==> config.mk <==
export PLATFORM = asap7
export DESIGN_NAME = dmem_store_buffer
export DESIGN_NICKNAME = d
export VERILOG_FILES = /design/src/rtl/dmem_store_buffer.sv
export SDC_FILE = /design/constraint.sdc
export NUM_CORES = 2
export LEC_CHECK = 0
export CAP_MARGIN = 30
export CORE_MARGIN = 0.75
export CORE_UTILIZATION = 25
export CORNER = BC
export DETAILED_ROUTE_END_ITERATION = 6
export DONT_BUFFER_PORTS = 1
export SYNTH_ARGS = -nofsm -noshare
export SYNTH_HDL_FRONTEND = slang
export SYNTH_SLANG_ARGS = --single-unit
export TNS_END_PERCENT = 10
==> constraint.sdc <==
# times in ps, capacitances in fF
create_clock -name clk -period 1040 [get_ports clk]
set_clock_uncertainty 5 [all_clocks]
set_input_delay 208 -clock clk [delete_from_list [all_inputs] [get_ports clk]]
set_output_delay 208 -clock clk [all_outputs]
set_load 2 [all_outputs]
==> src/rtl/dmem_store_buffer.sv <==
// In-order store buffer sitting between the memory stage and dmem.
// Stores queue in a small circular FIFO. The buffer offers its oldest entry
// to dmem's write port on every cycle that it holds an entry. Loads read
// dmem directly and are forwarded from the youngest queued store that has
// an identical address. A load that partially overlaps a queued store must
// stall and retry until that store has drained.

`ifndef DATA_MEM_SIZE
`define DATA_MEM_SIZE 4096
`endif

module dmem_store_buffer #(
    parameter int          DEPTH    = 4,
    parameter logic [63:0] MEM_SIZE = 64'(`DATA_MEM_SIZE)
) (
    input  logic                       clk,
    input  logic                       rst,
    // store request
    input  logic                       st_valid,
    input  logic [63:0]                st_addr,
    input  logic [63:0]                st_data,
    output logic                       st_ready,
    output logic                       st_err,
    // load request
    input  logic                       ld_valid,
    input  logic [63:0]                ld_addr,
    output logic [63:0]                ld_data,
    output logic                       ld_fwd,
    output logic                       ld_stall,
    // dmem write port
    output logic [63:0]                mem_addr,
    output logic [63:0]                mem_data,
    output logic                       mem_write,
    // dmem read port
    output logic [63:0]                read_addr,
    input  logic [63:0]                read_data,
    // occupancy
    output logic [$clog2(DEPTH):0]     count,
    output logic                       empty
);

    localparam int          PTR_W    = $clog2(DEPTH);
    localparam int          CNT_W    = PTR_W + 1;
    localparam logic [63:0] MAX_ADDR = MEM_SIZE - 64'd8;

    // Queue storage. It has no reset because only the slots between head
    // and head+count are ever looked at.
    logic [63:0]      r_addr [DEPTH];
    logic [63:0]      r_data [DEPTH];
    logic [PTR_W-1:0] r_head;
    logic [PTR_W-1:0] r_tail;
    logic [CNT_W-1:0] r_count;
    logic             r_st_err;

    logic             w_st_addr_ok;
    logic             w_enq;
    logic             w_deq;

    assign w_st_addr_ok = (st_addr <= MAX_ADDR);
    assign st_ready     = (r_count != CNT_W'(DEPTH));
    assign w_enq        = st_valid & st_ready & w_st_addr_ok;
    assign w_deq        = (r_count != '0);

    // The write is gated by reset so that a store still queued when reset
    // is asserted is discarded and never committed to dmem.
    assign mem_write = w_deq & ~rst;
    assign mem_addr  = r_addr[r_head];
    assign mem_data  = r_data[r_head];
    assign read_addr = ld_addr;
    assign count     = r_count;
    assign empty     = (r_count == '0);
    assign st_err    = r_st_err;

    // Capture an accepted store into the tail slot.
    always_ff @(posedge clk) begin
        if (!rst && w_enq) begin
            r_addr[r_tail] <= st_addr;
            r_data[r_tail] <= st_data;
        end
    end

    // Update the pointers, the occupancy count and the one-cycle error pulse
    // for a rejected store.
    always_ff @(posedge clk) begin
        if (rst) begin
            r_head   <= '0;
            r_tail   <= '0;
            r_count  <= '0;
            r_st_err <= 1'b0;
        end else begin
            r_st_err <= st_valid & ~w_st_addr_ok;
            if (w_enq) begin
                r_tail <= r_tail + 1'b1;
            end
            if (w_deq) begin
                r_head <= r_head + 1'b1;
            end
            case ({w_enq, w_deq})
                2'b10:   r_count <= r_count + 1'b1;
                2'b01:   r_count <= r_count - 1'b1;
                default: r_count <= r_count;
            endcase
        end
    end

    // Per-slot hazard detection. Slot gi is the gi-th oldest entry, so the
    // highest-numbered matching slot is the youngest store.
    logic [PTR_W-1:0] w_slot_idx [DEPTH];
    logic [DEPTH-1:0] w_slot_valid;
    logic [DEPTH-1:0] w_slot_overlap;
    logic [DEPTH-1:0] w_slot_exact;

    genvar gi;
    generate
        for (gi = 0; gi < DEPTH; gi++) begin : g_slot
            logic [63:0] w_e_addr;
            assign w_slot_idx[gi]     = r_head + PTR_W'(gi);
            assign w_e_addr           = r_addr[w_slot_idx[gi]];
            assign w_slot_valid[gi]   = (CNT_W'(gi) < r_count);
            assign w_slot_overlap[gi] = w_slot_valid[gi]
                                      && (w_e_addr < ld_addr + 64'd8)
                                      && (ld_addr < w_e_addr + 64'd8);
            assign w_slot_exact[gi]   = w_slot_overlap[gi] && (w_e_addr == ld_addr);
        end
    endgenerate

    logic        w_partial;
    logic        w_fwd_hit;
    logic [63:0] w_fwd_data;

    // Find any partial overlap and pick the youngest exact match.
    always_comb begin
        w_partial  = |(w_slot_overlap & ~w_slot_exact);
        w_fwd_hit  = 1'b0;
        w_fwd_data = '0;
        for (int i = 0; i < DEPTH; i++) begin
            if (w_slot_exact[i]) begin
                w_fwd_hit  = 1'b1;
                w_fwd_data = r_data[w_slot_idx[i]];
            end
        end
    end

    assign ld_stall = ld_valid & w_partial;
    assign ld_fwd   = ld_valid & ~w_partial & w_fwd_hit;
    assign ld_data  = ld_fwd ? w_fwd_data : read_data;

endmodule
==> asap7_excerpts/config.mk <==
# Excerpt of asap7/config.mk
# The design's config.mk overrides what is set with ?=.
export DONT_USE_CELLS          = *x1p*_ASAP7* *xp*_ASAP7*
export DONT_USE_CELLS          += SDF* ICG*
export IO_PLACER_H             ?= M4
export IO_PLACER_V             ?= M5
export PLACE_DENSITY ?= 0.60
export MIN_ROUTING_LAYER       ?= M2
export MIN_CLK_ROUTING_LAYER   ?= M4
export MAX_ROUTING_LAYER       ?= M7
==> asap7_excerpts/tech.lef <==
# Excerpt of asap7/lef/asap7_tech_1x_201209.lef
LAYER M1
  TYPE ROUTING ;
  DIRECTION VERTICAL ;
  PITCH 0.036 ;
  WIDTH 0.018 ;
END M1
LAYER M2
  TYPE ROUTING ;
  DIRECTION HORIZONTAL ;
  WIDTH 0.018 ;
  PITCH 0.045 0.036 ;
END M2
LAYER M3
  TYPE ROUTING ;
  DIRECTION VERTICAL ;
  PITCH 0.036 ;
  WIDTH 0.018 ;
END M3
LAYER M4
  TYPE ROUTING ;
  DIRECTION HORIZONTAL ;
  PITCH 0.048 ;
  WIDTH 0.024 ;
END M4
LAYER M5
  TYPE ROUTING ;
  DIRECTION VERTICAL ;
  PITCH 0.048 ;
  WIDTH 0.024 ;
END M5
LAYER M6
  TYPE ROUTING ;
  DIRECTION HORIZONTAL ;
  PITCH 0.064 ;
  WIDTH 0.032 ;
END M6
LAYER M7
  TYPE ROUTING ;
  DIRECTION VERTICAL ;
  PITCH 0.064 ;
  WIDTH 0.032 ;
  TYPE ROUTING ;
  DIRECTION VERTICAL ;
END M7
# Excerpt of asap7/lef/asap7sc7p5t_28_R_1x_220121a.lef
SITE asap7sc7p5t
  CLASS CORE ;
  SIZE 0.054 BY 0.270 ;
END asap7sc7p5t
==> asap7_excerpts/setRC.tcl <==
# Excerpt of asap7/setRC.tcl
# kohm/um and fF/um, for estimates until the routed wires are extracted.
set_layer_rc -layer M2 -resistance 4.62311E-02 -capacitance 1.84542E-01
set_layer_rc -layer M3 -resistance 3.63251E-02 -capacitance 1.53955E-01
set_layer_rc -layer M4 -resistance 2.03083E-02 -capacitance 1.89434E-01
set_layer_rc -layer M5 -resistance 1.93005E-02 -capacitance 1.71593E-01
set_layer_rc -layer M6 -resistance 1.18619E-02 -capacitance 1.76146E-01
set_layer_rc -layer M7 -resistance 1.25311E-02 -capacitance 1.47030E-01
set_wire_rc -signal -resistance 3.23151E-02 -capacitance 1.73323E-01
set_wire_rc -clock -resistance 5.13971E-02 -capacitance 1.44549E-01
==> asap7_excerpts/cells.lib <==
/* An excerpt, not the whole library; the values are those that the flow read. It holds, for a
   selection of cell families, the type with the most total area after synthesis. Some cells of the
   worst setup path after synthesis are included. Delay tables are given for some arcs of that path.
   Further tables are examples, with their first few index points only. Units and nominal
   conditions, the same in each file, are given once. Other cells, attributes and tables are
   omitted. */
/* asap7/lib/NLDM/asap7sc7p5t_INVBUF_RVT_FF_nldm_220122.lib.gz */
library (asap7sc7p5t_INVBUF_RVT_FF_nldm_211120) {
  delay_model : table_lookup;
  capacitive_load_unit (1,ff);
  leakage_power_unit : "1pW";
  time_unit : "1ps";
  voltage_unit : "1V";
  nom_temperature : 0;
  nom_voltage : 0.77;
  operating_conditions (PVT_0P77V_0C) {
    process : 1;
    temperature : 0;
    voltage : 0.77;
  }
  lu_table_template (delay_template_7x7_x1) {
    variable_1 : input_net_transition;
    variable_2 : total_output_net_capacitance;
  }
  cell (BUFx3_ASAP7_75t_R) {
    area : 0.08748;
    pin (Y) {
      direction : output;
      function : "A";
      timing () {
        related_pin : "A";
        timing_sense : positive_unate;
        timing_type : combinational;
        cell_rise (delay_template_7x7_x1) {
          index_1 ("5, 10, 20, 40, 80, 160, 320");
          index_2 ("1.44, 2.88, 5.76, 11.52, 23.04, 46.08, 92.16");
          values ( \
            "11.5991, 13.2707, 16.1685, 21.4832, 31.7658, 52.1587, 92.8633", \
            "13.1278, 14.7776, 17.6644, 22.9715, 33.2555, 53.6453, 94.3518", \
            "15.8255, 17.495, 20.3944, 25.6585, 35.9459, 56.3511, 97.0527", \
            "19.397, 21.1285, 24.0605, 29.4169, 39.6587, 60.0748, 100.767", \
            "24.01, 25.8579, 28.8689, 34.2457, 44.549, 64.9698, 105.804", \
            "29.7434, 31.8028, 35.0564, 40.4207, 50.6544, 71.1613, 111.883", \
            "36.184, 38.5544, 42.1955, 48.0169, 58.3653, 78.6883, 119.356" \
          );
        }
      }
    }
    pin (A) {
      direction : input;
      capacitance : 0.693513;
    }
  }
}
/* asap7/lib/NLDM/asap7sc7p5t_OA_RVT_FF_nldm_211120.lib.gz */
library (asap7sc7p5t_OA_RVT_FF_nldm_211120) {
  lu_table_template (delay_template_7x7_x1) {
    variable_1 : input_net_transition;
    variable_2 : total_output_net_capacitance;
  }
  cell (OA21x2_ASAP7_75t_R) {
    area : 0.10206;
    pin (Y) {
      direction : output;
      function : "(A1 * B) + (A2 * B)";
      timing () {
        related_pin : "A2";
        timing_sense : positive_unate;
        timing_type : combinational;
        cell_rise (delay_template_7x7_x1) {
          index_1 ("5, 10, 20, 40, 80, 160, 320");
          index_2 ("1.44, 2.88, 5.76, 11.52, 23.04, 46.08, 92.16");
          values ( \
            "15.2143, 17.7537, 22.1247, 30.0631, 45.4002, 75.8248, 136.576", \
            "16.5926, 19.1316, 23.4977, 31.4478, 46.7988, 77.2226, 137.975", \
            "19.3188, 21.8512, 26.2193, 34.1652, 49.5141, 79.9477, 140.704", \
            "23.0486, 25.6471, 30.0836, 38.1596, 53.4996, 83.9296, 144.691", \
            "27.9889, 30.6304, 35.08, 43.1209, 58.5988, 89.0958, 149.844", \
            "34.1235, 36.9987, 41.5767, 49.6588, 64.9275, 95.4723, 156.282", \
            "41.4966, 44.7201, 49.645, 57.9895, 73.3779, 103.632, 164.604" \
          );
        }
      }
    }
    pin (A1) {
      direction : input;
      capacitance : 0.618357;
    }
    pin (A2) {
      direction : input;
      capacitance : 0.64849;
    }
    pin (B) {
      direction : input;
      capacitance : 0.636321;
    }
  }
}
/* asap7/lib/NLDM/asap7sc7p5t_SIMPLE_RVT_FF_nldm_211120.lib.gz */
library (asap7sc7p5t_SIMPLE_RVT_FF_nldm_250407) {
  cell (NAND2x1_ASAP7_75t_R) {
    area : 0.08748;
    cell_leakage_power : 73.0228;
    leakage_power () {
      value : 73.0228;
    }
    pin (Y) {
      direction : output;
      function : "(!A) + (!B)";
    }
    pin (A) {
      direction : input;
      capacitance : 1.07898;
    }
    pin (B) {
      direction : input;
      capacitance : 1.08055;
    }
  }
  cell (XNOR2x2_ASAP7_75t_R) {
    area : 0.16038;
    cell_leakage_power : 154.365;
    leakage_power () {
      value : 154.365;
    }
    pin (Y) {
      direction : output;
      function : "(A * B) + (!A * !B)";
    }
    pin (A) {
      direction : input;
      capacitance : 1.08224;
    }
    pin (B) {
      direction : input;
      capacitance : 1.01434;
    }
  }
}
/* asap7/lib/NLDM/asap7sc7p5t_SEQ_RVT_FF_nldm_220123.lib */
library (asap7sc7p5t_SEQ_RVT_FF_nldm_220123) {
  power_lut_template (passive_power_template_7x1) {
    variable_1 : input_transition_time;
  }
  cell (DFFHQNx1_ASAP7_75t_R) {
    area : 0.2916;
    leakage_power () {
      value : 150.698;
    }
    pin (QN) {
      direction : output;
      function : "IQN";
    }
    pin (CLK) {
      direction : input;
      capacitance : 0.52201;
      internal_power () {
        when : "(!D * !QN)";
        fall_power (passive_power_template_7x1) {
          index_1 ("5, 10");
          values ( \
            "0.729938, 0.724046" \
          );
        }
      }
    }
    pin (D) {
      direction : input;
      capacitance : 0.62135;
    }
    ff (IQN,IQNN) {
      clocked_on : "CLK";
      next_state : "!D";
    }
  }
}
# Word level (Yosys, flattened, before mapping)
# Memory sizes are Yosys's and may differ from the RTL's. A register that Yosys moved wholly into a read port is not among the register bits.
# Index checks and enable logic that the tools add are counted.
[word_totals]
word_cells = 83
out_inout_bits = 265
regBits = 8
n_memories = 2
ram_bits = 512
input_bits = 260
[mem_list]
columns = ["name", "depth", "word_bits", "rd", "rd_clocked_by_memory_dff", "wr", "line", "source"]
rows = [
  ["r_addr", 4, 64, 4, 1, 1, "48", "logic [63:0] r_addr [DEPTH];"],
  ["r_data", 4, 64, 4, 1, 1, "49", "logic [63:0] r_data [DEPTH];"],
]
[op_classes]
order_cmp = 13
n_reduce_logical = 18
muxes = 16
bitwise = 12
add_sub_neg = 11
n_eq_ne = 7
[ops]
columns = ["op", "count"]
rows = [
  ["$lt 64x64->1", 8],
  ["$add 64x4->64 const B", 5],
  ["$mux 64", 5],
  ["$eq 64x64->1", 4],
  ["$le 64x12->1 const B", 1],
  ["$logic_and 1x1->1", 13],
  ["$mux 2", 4],
  ["$and 1x1->1", 7],
  ["$lt 1x3->1 const A", 2],
  ["$lt 2x3->1 const A", 2],
  ["$mux 1", 6],
  ["$pmux 3 s2", 1],
  ["$add 2x1->2 const B", 2],
  ["$add 2x2->2 const B", 2],
  ["$and 4x4->4", 1],
  ["$not 4->4", 1],
  ["$reduce_or 4->1", 1],
  ["$add 3x1->3 const B", 1],
  ["$logic_not 3->1", 1],
  ["$ne 3x3->1 const B", 1],
  ["$not 1->1", 3],
  ["$reduce_bool 3->1", 1],
  ["$sub 3x1->3 const B", 1],
  ["$eq 2x1->1 const B", 1],
  ["other kinds (3)", 3],
]

# Logic depth before layout (Yosys ltp)
# An unclocked memory read counts as a cell.
[depth]
ltp_word = 13
mapped_depth = 26
ltp_nobuf = 18

# Least setup slack after synthesis
# Ideal clock, no wire load.
[synth_timing]
path_type = "input to output"
start = "input ld_addr[5]"
end = "output ld_data[18]"
arrival_time_ps = 714.5
path_slack_ps = 112.5
cell_stages = 21
path_buffers = 5
required_time_ps = 827.0
path_cell_list = "BUFx2 > AND5x2 > AND4x1 > BUFx3 > AND3x1 > BUFx3 > AND3x1 > AND5x1 > XNOR2x2 > XNOR2x2 > AND4x1 > AND5x1 > AND4x1 > NAND2x1 > NAND2x1 > OA21x2 > AO31x2 > BUFx6f > BUFx4f > OA31x2 > AO31x2"
[synth_between]
elab_chain_len = 12
elab_cells_between_ends = 40
cone_classes = "1 x add/sub; 8 x order compare; 4 x eq/ne; 9 x mux; 5 x bitwise; 13 x reduce/logical"
[synth_lines]
columns = ["item", "line", "source"]
rows = [
  ["start: declaration", "26", "input logic [63:0] ld_addr,"],
  ["$add 64x4->64", "121", "&& (w_e_addr < ld_addr + 64'd8)"],
  ["$lt 64x64->1", "121", ""],
  ["$logic_and 1x1->1", "121", ""],
  ["$logic_and 1x1->1", "122", "&& (ld_addr < w_e_addr + 64'd8);"],
  ["$logic_and 1x1->1", "123", "assign w_slot_exact[gi] = w_slot_overlap[gi] && (w_e_addr == ld_addr);"],
  ["$not 4->4", "133", "w_partial = |(w_slot_overlap & ~w_slot_exact);"],
  ["$and 4x4->4", "133", ""],
  ["$reduce_or 4->1", "133", ""],
  ["$not 1->1", "145", "assign ld_fwd = ld_valid & ~w_partial & w_fwd_hit;"],
  ["$and 1x1->1 (2 in series)", "145", ""],
  ["$mux 64 *", "146", "assign ld_data = ld_fwd ? w_fwd_data : read_data;"],
  ["end: declaration", "27", "output logic [63:0] ld_data,"],
]
# Every way passes the cells marked *; elsewhere a longest branch is shown, timed or not.

# Worst setup path in the final report
[layout_timing]
start = "register r_head[1]"
end = "output ld_data[45]"
[layout_between]
elab_chain_len = 13
elab_cells_between_ends = 39
cone_classes = "6 x add/sub; 6 x order compare; 3 x eq/ne; 7 x mux; 5 x bitwise; 10 x reduce/logical; 2 x memory"
[layout_lines]
columns = ["item", "line", "source"]
rows = [
  ["start: declaration", "50", "logic [PTR_W-1:0] r_head;"],
  ["start signal: assignment", "96", "r_head <= r_head + 1'b1;"],
  ["$add 2x1->2 or $add 2x2->2 (tied branches)", "117", "assign w_slot_idx[gi] = r_head + PTR_W'(gi);"],
  ["$mem_v2 4x64", "-", ""],
  ["$add 64x4->64 or $lt 64x64->1 (tied branches)", "122, 121", ""],
  ["$lt 64x64->1 or $logic_and 1x1->1 (tied branches)", "122, 121", ""],
  ["$logic_and 1x1->1", "122", ""],
  ["$logic_and 1x1->1", "123", ""],
  ["$not 4->4", "133", ""],
  ["$and 4x4->4", "133", ""],
  ["$reduce_or 4->1", "133", ""],
  ["$not 1->1", "145", ""],
  ["$and 1x1->1 (2 in series)", "145", ""],
  ["$mux 64 *", "146", ""],
]
# Marks and branches as above.

# The excerpt's cells in the synthesized netlist
[synth_cell_usage]
columns = ["cell_type", "count", "area_um2"]
rows = [
  ["DFFHQNx1", 522, 152.215],
  ["XNOR2x2", 508, 81.473],
  ["NAND2x1", 882, 77.157],
  ["OA21x2", 424, 43.273],
  ["BUFx3", 57, 4.986],
  ["other types (45)", 6099, 625.978],
  ["total", 8492, 985.083],
]

# Worst setup path after synthesis, arc by arc
# Ideal clock, no wire load.
[synth_path_start]
path_type = "input to output"
port_arrival_ps = 208.0
[synth_path_arcs]
columns = ["cell_type", "arc", "edge_in_out", "in_slew_ps", "load_cap_fF", "arc_delay_ps"]
rows = [
  ["BUFx2", "A to Y", "rise to rise", 0.0, 7.12, 19.5],
  ["AND5x2", "D to Y", "rise to rise", 23.9, 7.28, 41.2],
  ["AND4x1", "C to Y", "rise to rise", 29.2, 0.69, 24.3],
  ["BUFx3", "A to Y", "rise to rise", 10.5, 5.97, 18.0],
  ["AND3x1", "A to Y", "rise to rise", 15.1, 0.69, 18.5],
  ["BUFx3", "A to Y", "rise to rise", 9.1, 6.75, 18.3],
  ["AND3x1", "B to Y", "rise to rise", 16.6, 3.73, 28.4],
  ["AND5x1", "E to Y", "rise to rise", 26.3, 1.01, 32.3],
  ["XNOR2x2", "B to Y", "rise to fall", 14.2, 8.56, 37.0],
  ["XNOR2x2", "A to Y", "fall to rise", 25.9, 1.69, 25.2],
  ["AND4x1", "B to Y", "rise to rise", 10.0, 1.64, 24.8],
  ["AND5x1", "A to Y", "rise to rise", 15.9, 1.69, 30.1],
  ["AND4x1", "B to Y", "rise to rise", 17.9, 1.08, 24.2],
  ["NAND2x1", "B to Y", "rise to fall", 12.6, 4.51, 15.1],
  ["NAND2x1", "A to Y", "fall to rise", 23.5, 5.99, 28.3],
  ["OA21x2", "A2 to Y", "rise to rise", 42.3, 1.15, 22.8],
  ["AO31x2", "A3 to Y", "rise to rise", 9.2, 2.68, 18.7],
  ["BUFx6f", "A to Y", "rise to rise", 13.3, 11.13, 18.0],
  ["BUFx4f", "A to Y", "rise to rise", 14.6, 9.65, 20.2],
  ["OA31x2", "A2 to Y", "rise to rise", 17.6, 1.00, 22.2],
  ["AO31x2", "B to Y", "rise to rise", 8.7, 2.00, 19.4],
]
[synth_path_end]
arrival_time_ps = 714.5
required_time_ps = 827.0
path_slack_ps = 112.5

==> metrics.txt <==
DR DRC count 0; placed cell area 960 sq um; IO buf count 0; FF/Latch Area 152 sq um; Crit path max-delay family simple AND/OR/NAND/NOR gates; Root Driver BUFx16f; Finished Cell Area 989 sq um; Avg Cell Area, Syn 0.116 sq um; DR vias 84400; hold crit path type flop to flop; RSZ-0062 raised after global routing no; measured slew at the worst slew-check pin 308 ps; area of the multi-input gates 748 sq um; startpoint types flop; worst skew pair latency 77 ps; Distinct cells, synth 50; peak supply drop 1.73 mV; deepest clock path buffer count 3; Slew HR 3.69%; NumNets Final 8165; synthesis warning total 1; Hold Path Cell Cnt 1; hold endpoint r_addr[3][27]$_DFFE_PP_; DRT Pass-1 Iters 6; syn nets 8752; setup slack after layout -1.01 ps; P&R area growth vs syn 0.376%; Final Cycle Share 100%; Critical-path top delay cell DFFHQNx3; ANT cells 0; ys async rst share 0%; Die X 64.3 um; clock sink total 522; Worst Path Required 827 ps; Worst Path Arrival 828 ps; status complete, but fails checks; R2R depth 7; Max Slew Vio Count 0; Fin. Hold Viols 0; CTS H-tree depth 2; CP Class flop to output pin; via/cell ratio 9.77; Die ar. 4130 sq um; Overall Global Routing Usage 9.99%; Gate Count Post-Synth 8492; failing checks setup timing; sequential area share after synthesis 15.5%; CTS tree done; CP max FO 65; die height 64.3 um; DRT antenna net count 0; Max Fclk 961 MHz; hold_buf cts 0; number of buffers created by CTS 36; Clk pin slew, worst setup/hold paths 13 ps; Lkg Pwr 753 nW; GPL Wtd Cong 0.674; HPWL Detailed 28.2 mm; mapped cell area 985 sq um; R2R Setup Slk 582 ps; hold_sp r_addr[3][27]$_DFFE_PP_; DR WL/cell 4.24 um; core box area 3930 sq um; GR Overflow Total 0; PwrDens 1910 nW/um^2; fraction of layout cells with a size suffix above 1 39.8%; Routed WL 36.6 mm; Fillers 17200; vias in the first global route 67600; final setup violation count 1; worst r2r src count[0]$_SDFFE_PP0P_; worst path buffer plus inverter count 3; Finished Core Util 25.2%; CP cell instances BUFx6f > BUFx3 > OA211x2 > AO21x1 > AND5x1 > AND4x1 > AND4x2 > AND3x1 > XNOR2x2 > AOI22x1 > AND5x1 > NAND2x1 > AND5x2 > NAND2x2 > OA21x2 > AO31x2 > NOR3x2 > BUFx24 > AO31x2; Initial Utilization 25.1%; first-pass GRT wire length 48.7 mm; Crit. End Element output pin; # Max-Cap Violations 0; Synth Flop Type DFFHQNx1; largest net degree at the start of global routing 132; Final Critical Period 1041 ps; reg2reg end r_data[3][28]$_DFFE_PP_; Rows 232; I/O pins 525; Seq cells post-synth 522; Max stage delay on crit path 62 ps; Initial DRC Count 2393
[cells in the final DEF (no fill, tap or decap), types with 53 or more instances in the layout]
| master | Yosys | routed |
|---|---|---|
| AO221x1 | 114 | 113 |
| NAND2x1 | 882 | 880 |
| AOI211x1 | 78 | 78 |
| NOR2x1 | 553 | 553 |
| AO211x2 | 135 | 135 |
| AO22x1 | 53 | 53 |
| OR5x1 | 53 | 53 |
| BUFx3 | 57 | 105 |
| OA31x2 | 79 | 79 |
| BUFx6f | 20 | 55 |
| OA21x2 | 424 | 425 |
| AND5x1 | 77 | 76 |
| AND3x1 | 201 | 193 |
| XOR2x2 | 98 | 98 |
| AOI21x1 | 104 | 104 |
| OA211x2 | 608 | 608 |
| OR3x1 | 151 | 150 |
| INVx1 | 561 | 559 |
| AO31x2 | 87 | 87 |
| XNOR2x2 | 508 | 508 |
| AND4x1 | 241 | 236 |
| OR2x2 | 155 | 155 |
| DFFHQNx1 | 522 | 516 |
| AND2x2 | 530 | 530 |
| OR4x1 | 151 | 148 |
| OAI21x1 | 80 | 80 |
| AO21x1 | 803 | 799 |
| MAJx2 | 139 | 139 |
[worst max-delay path by stage]
stage | start | endpoint | depth (start not counted)
after floorplan | ld_addr[5] | ld_data[18] | 21
after global placement | ld_addr[3] | ld_data[45] | 18
after detailed placement | ld_addr[3] | ld_data[59] | 18
after CTS | r_head[0]$_SDFFE_PP0P_ | ld_data[54] | 20
after global routing | r_head[1]$_SDFFE_PP0P_ | ld_data[59] | 19
final | r_head[1]$_SDFFE_PP0P_ | ld_data[45] | 19
[cells in the mapped netlist (all sizes together) (43+ instances only)]
library cell | number | area, sq um
AND2 | 531 | 46.5
AND3 | 206 | 18.3
INV | 564 | 24.7
XNOR2 | 508 | 81.5
OA222 | 43 | 7.52
AND4 | 242 | 24.7
AOI21 | 104 | 12.1
AO31 | 87 | 20.3
OR4 | 151 | 15.4
AO22 | 53 | 6.95
AO221 | 114 | 16.6
OR5 | 53 | 6.18
XOR2 | 98 | 15.7
NOR2 | 553 | 48.4
MAJ | 139 | 18.2
NAND2 | 882 | 77.2
OA31 | 79 | 17.3
OR3 | 151 | 13.2
BUF | 797 | 61.7
AO32 | 44 | 5.13
NAND3 | 43 | 6.90
AO211 | 135 | 31.5
OR2 | 155 | 13.6
AO21 | 804 | 70.3
AOI211 | 78 | 13.6
OAI21 | 80 | 9.33
AND5 | 80 | 9.86
OA21 | 424 | 43.3
OA211 | 608 | 70.9
DFFHQN | 522 | 152
[layout make-up]
cell class                      count  area share [%]
Inverter                          564            2.52
Tap cell                          698            2.06
Sequential cell                   522            15.4
Multi-Input combinational cell   6611            75.6
Timing Repair Buffer              170            2.05
Clock buffer                       47            1.88
Clock inverter                     18           0.432
[metrics by stage]
step	hold slack [ps]	instances	worst slack, ps	total power, mW	TNS (ps)
6_report	34.9	8630	-1.01	1.89	-1.01
5_1_grt	36.5	8630	0.847	1.93	0
4_1_cts	35.0	8596	0.209	1.90	0
3_5_place_dp	34.4	8529	45.5	0.993	0
3_3_place_gp	34.6	8528	49.1	0.993	0
2_1_floorplan	32.7	8492	113	1.00	0
[cells by family after synthesis]
group,synth area share [%]
AND/OR/NAND/NOR,28.8
buffers and inverters,8.77
AO/OA/AOI/OAI,35.3
adder cells (fa/ha/maj),1.85
flip-flops,15.5
XOR/XNOR,9.87
[routing by layer]
metal	wire length, um	global-route usage (%)	up-vias
M1	-	-	29200
M2	12400	21.7	46900
M3	16100	18.8	7407
M4	6350	5.91	759
M5	1650	2.69	29
M6	37	0.0403	0
M7	0	0	-
[power by group]
group | switching (mW) | internal (mW) | leakage [nW]
sequential | 0.0000798 | 0.754 | 72.3
clock | 0.359 | 0.562 | 21.5
combinational | 0.0975 | 0.119 | 660
[sequential cells by signal (all words and copies together), names as in the netlist, named ones only]
name,cells
r_data,256
st_err,1
count,3
r_head,2
r_tail,2
r_addr,256
[repair_timing]
| item | CTS | global route |
|---|---|---|
| setup buffers | 1 | 27 |
| resized for setup | 4 | 22 |
| pin swaps | 1 | 19 |
| cloned | 1 | 1 |
| setup endpoints to repair | 65 | 66 |
(Power assumes the default switching activity.)
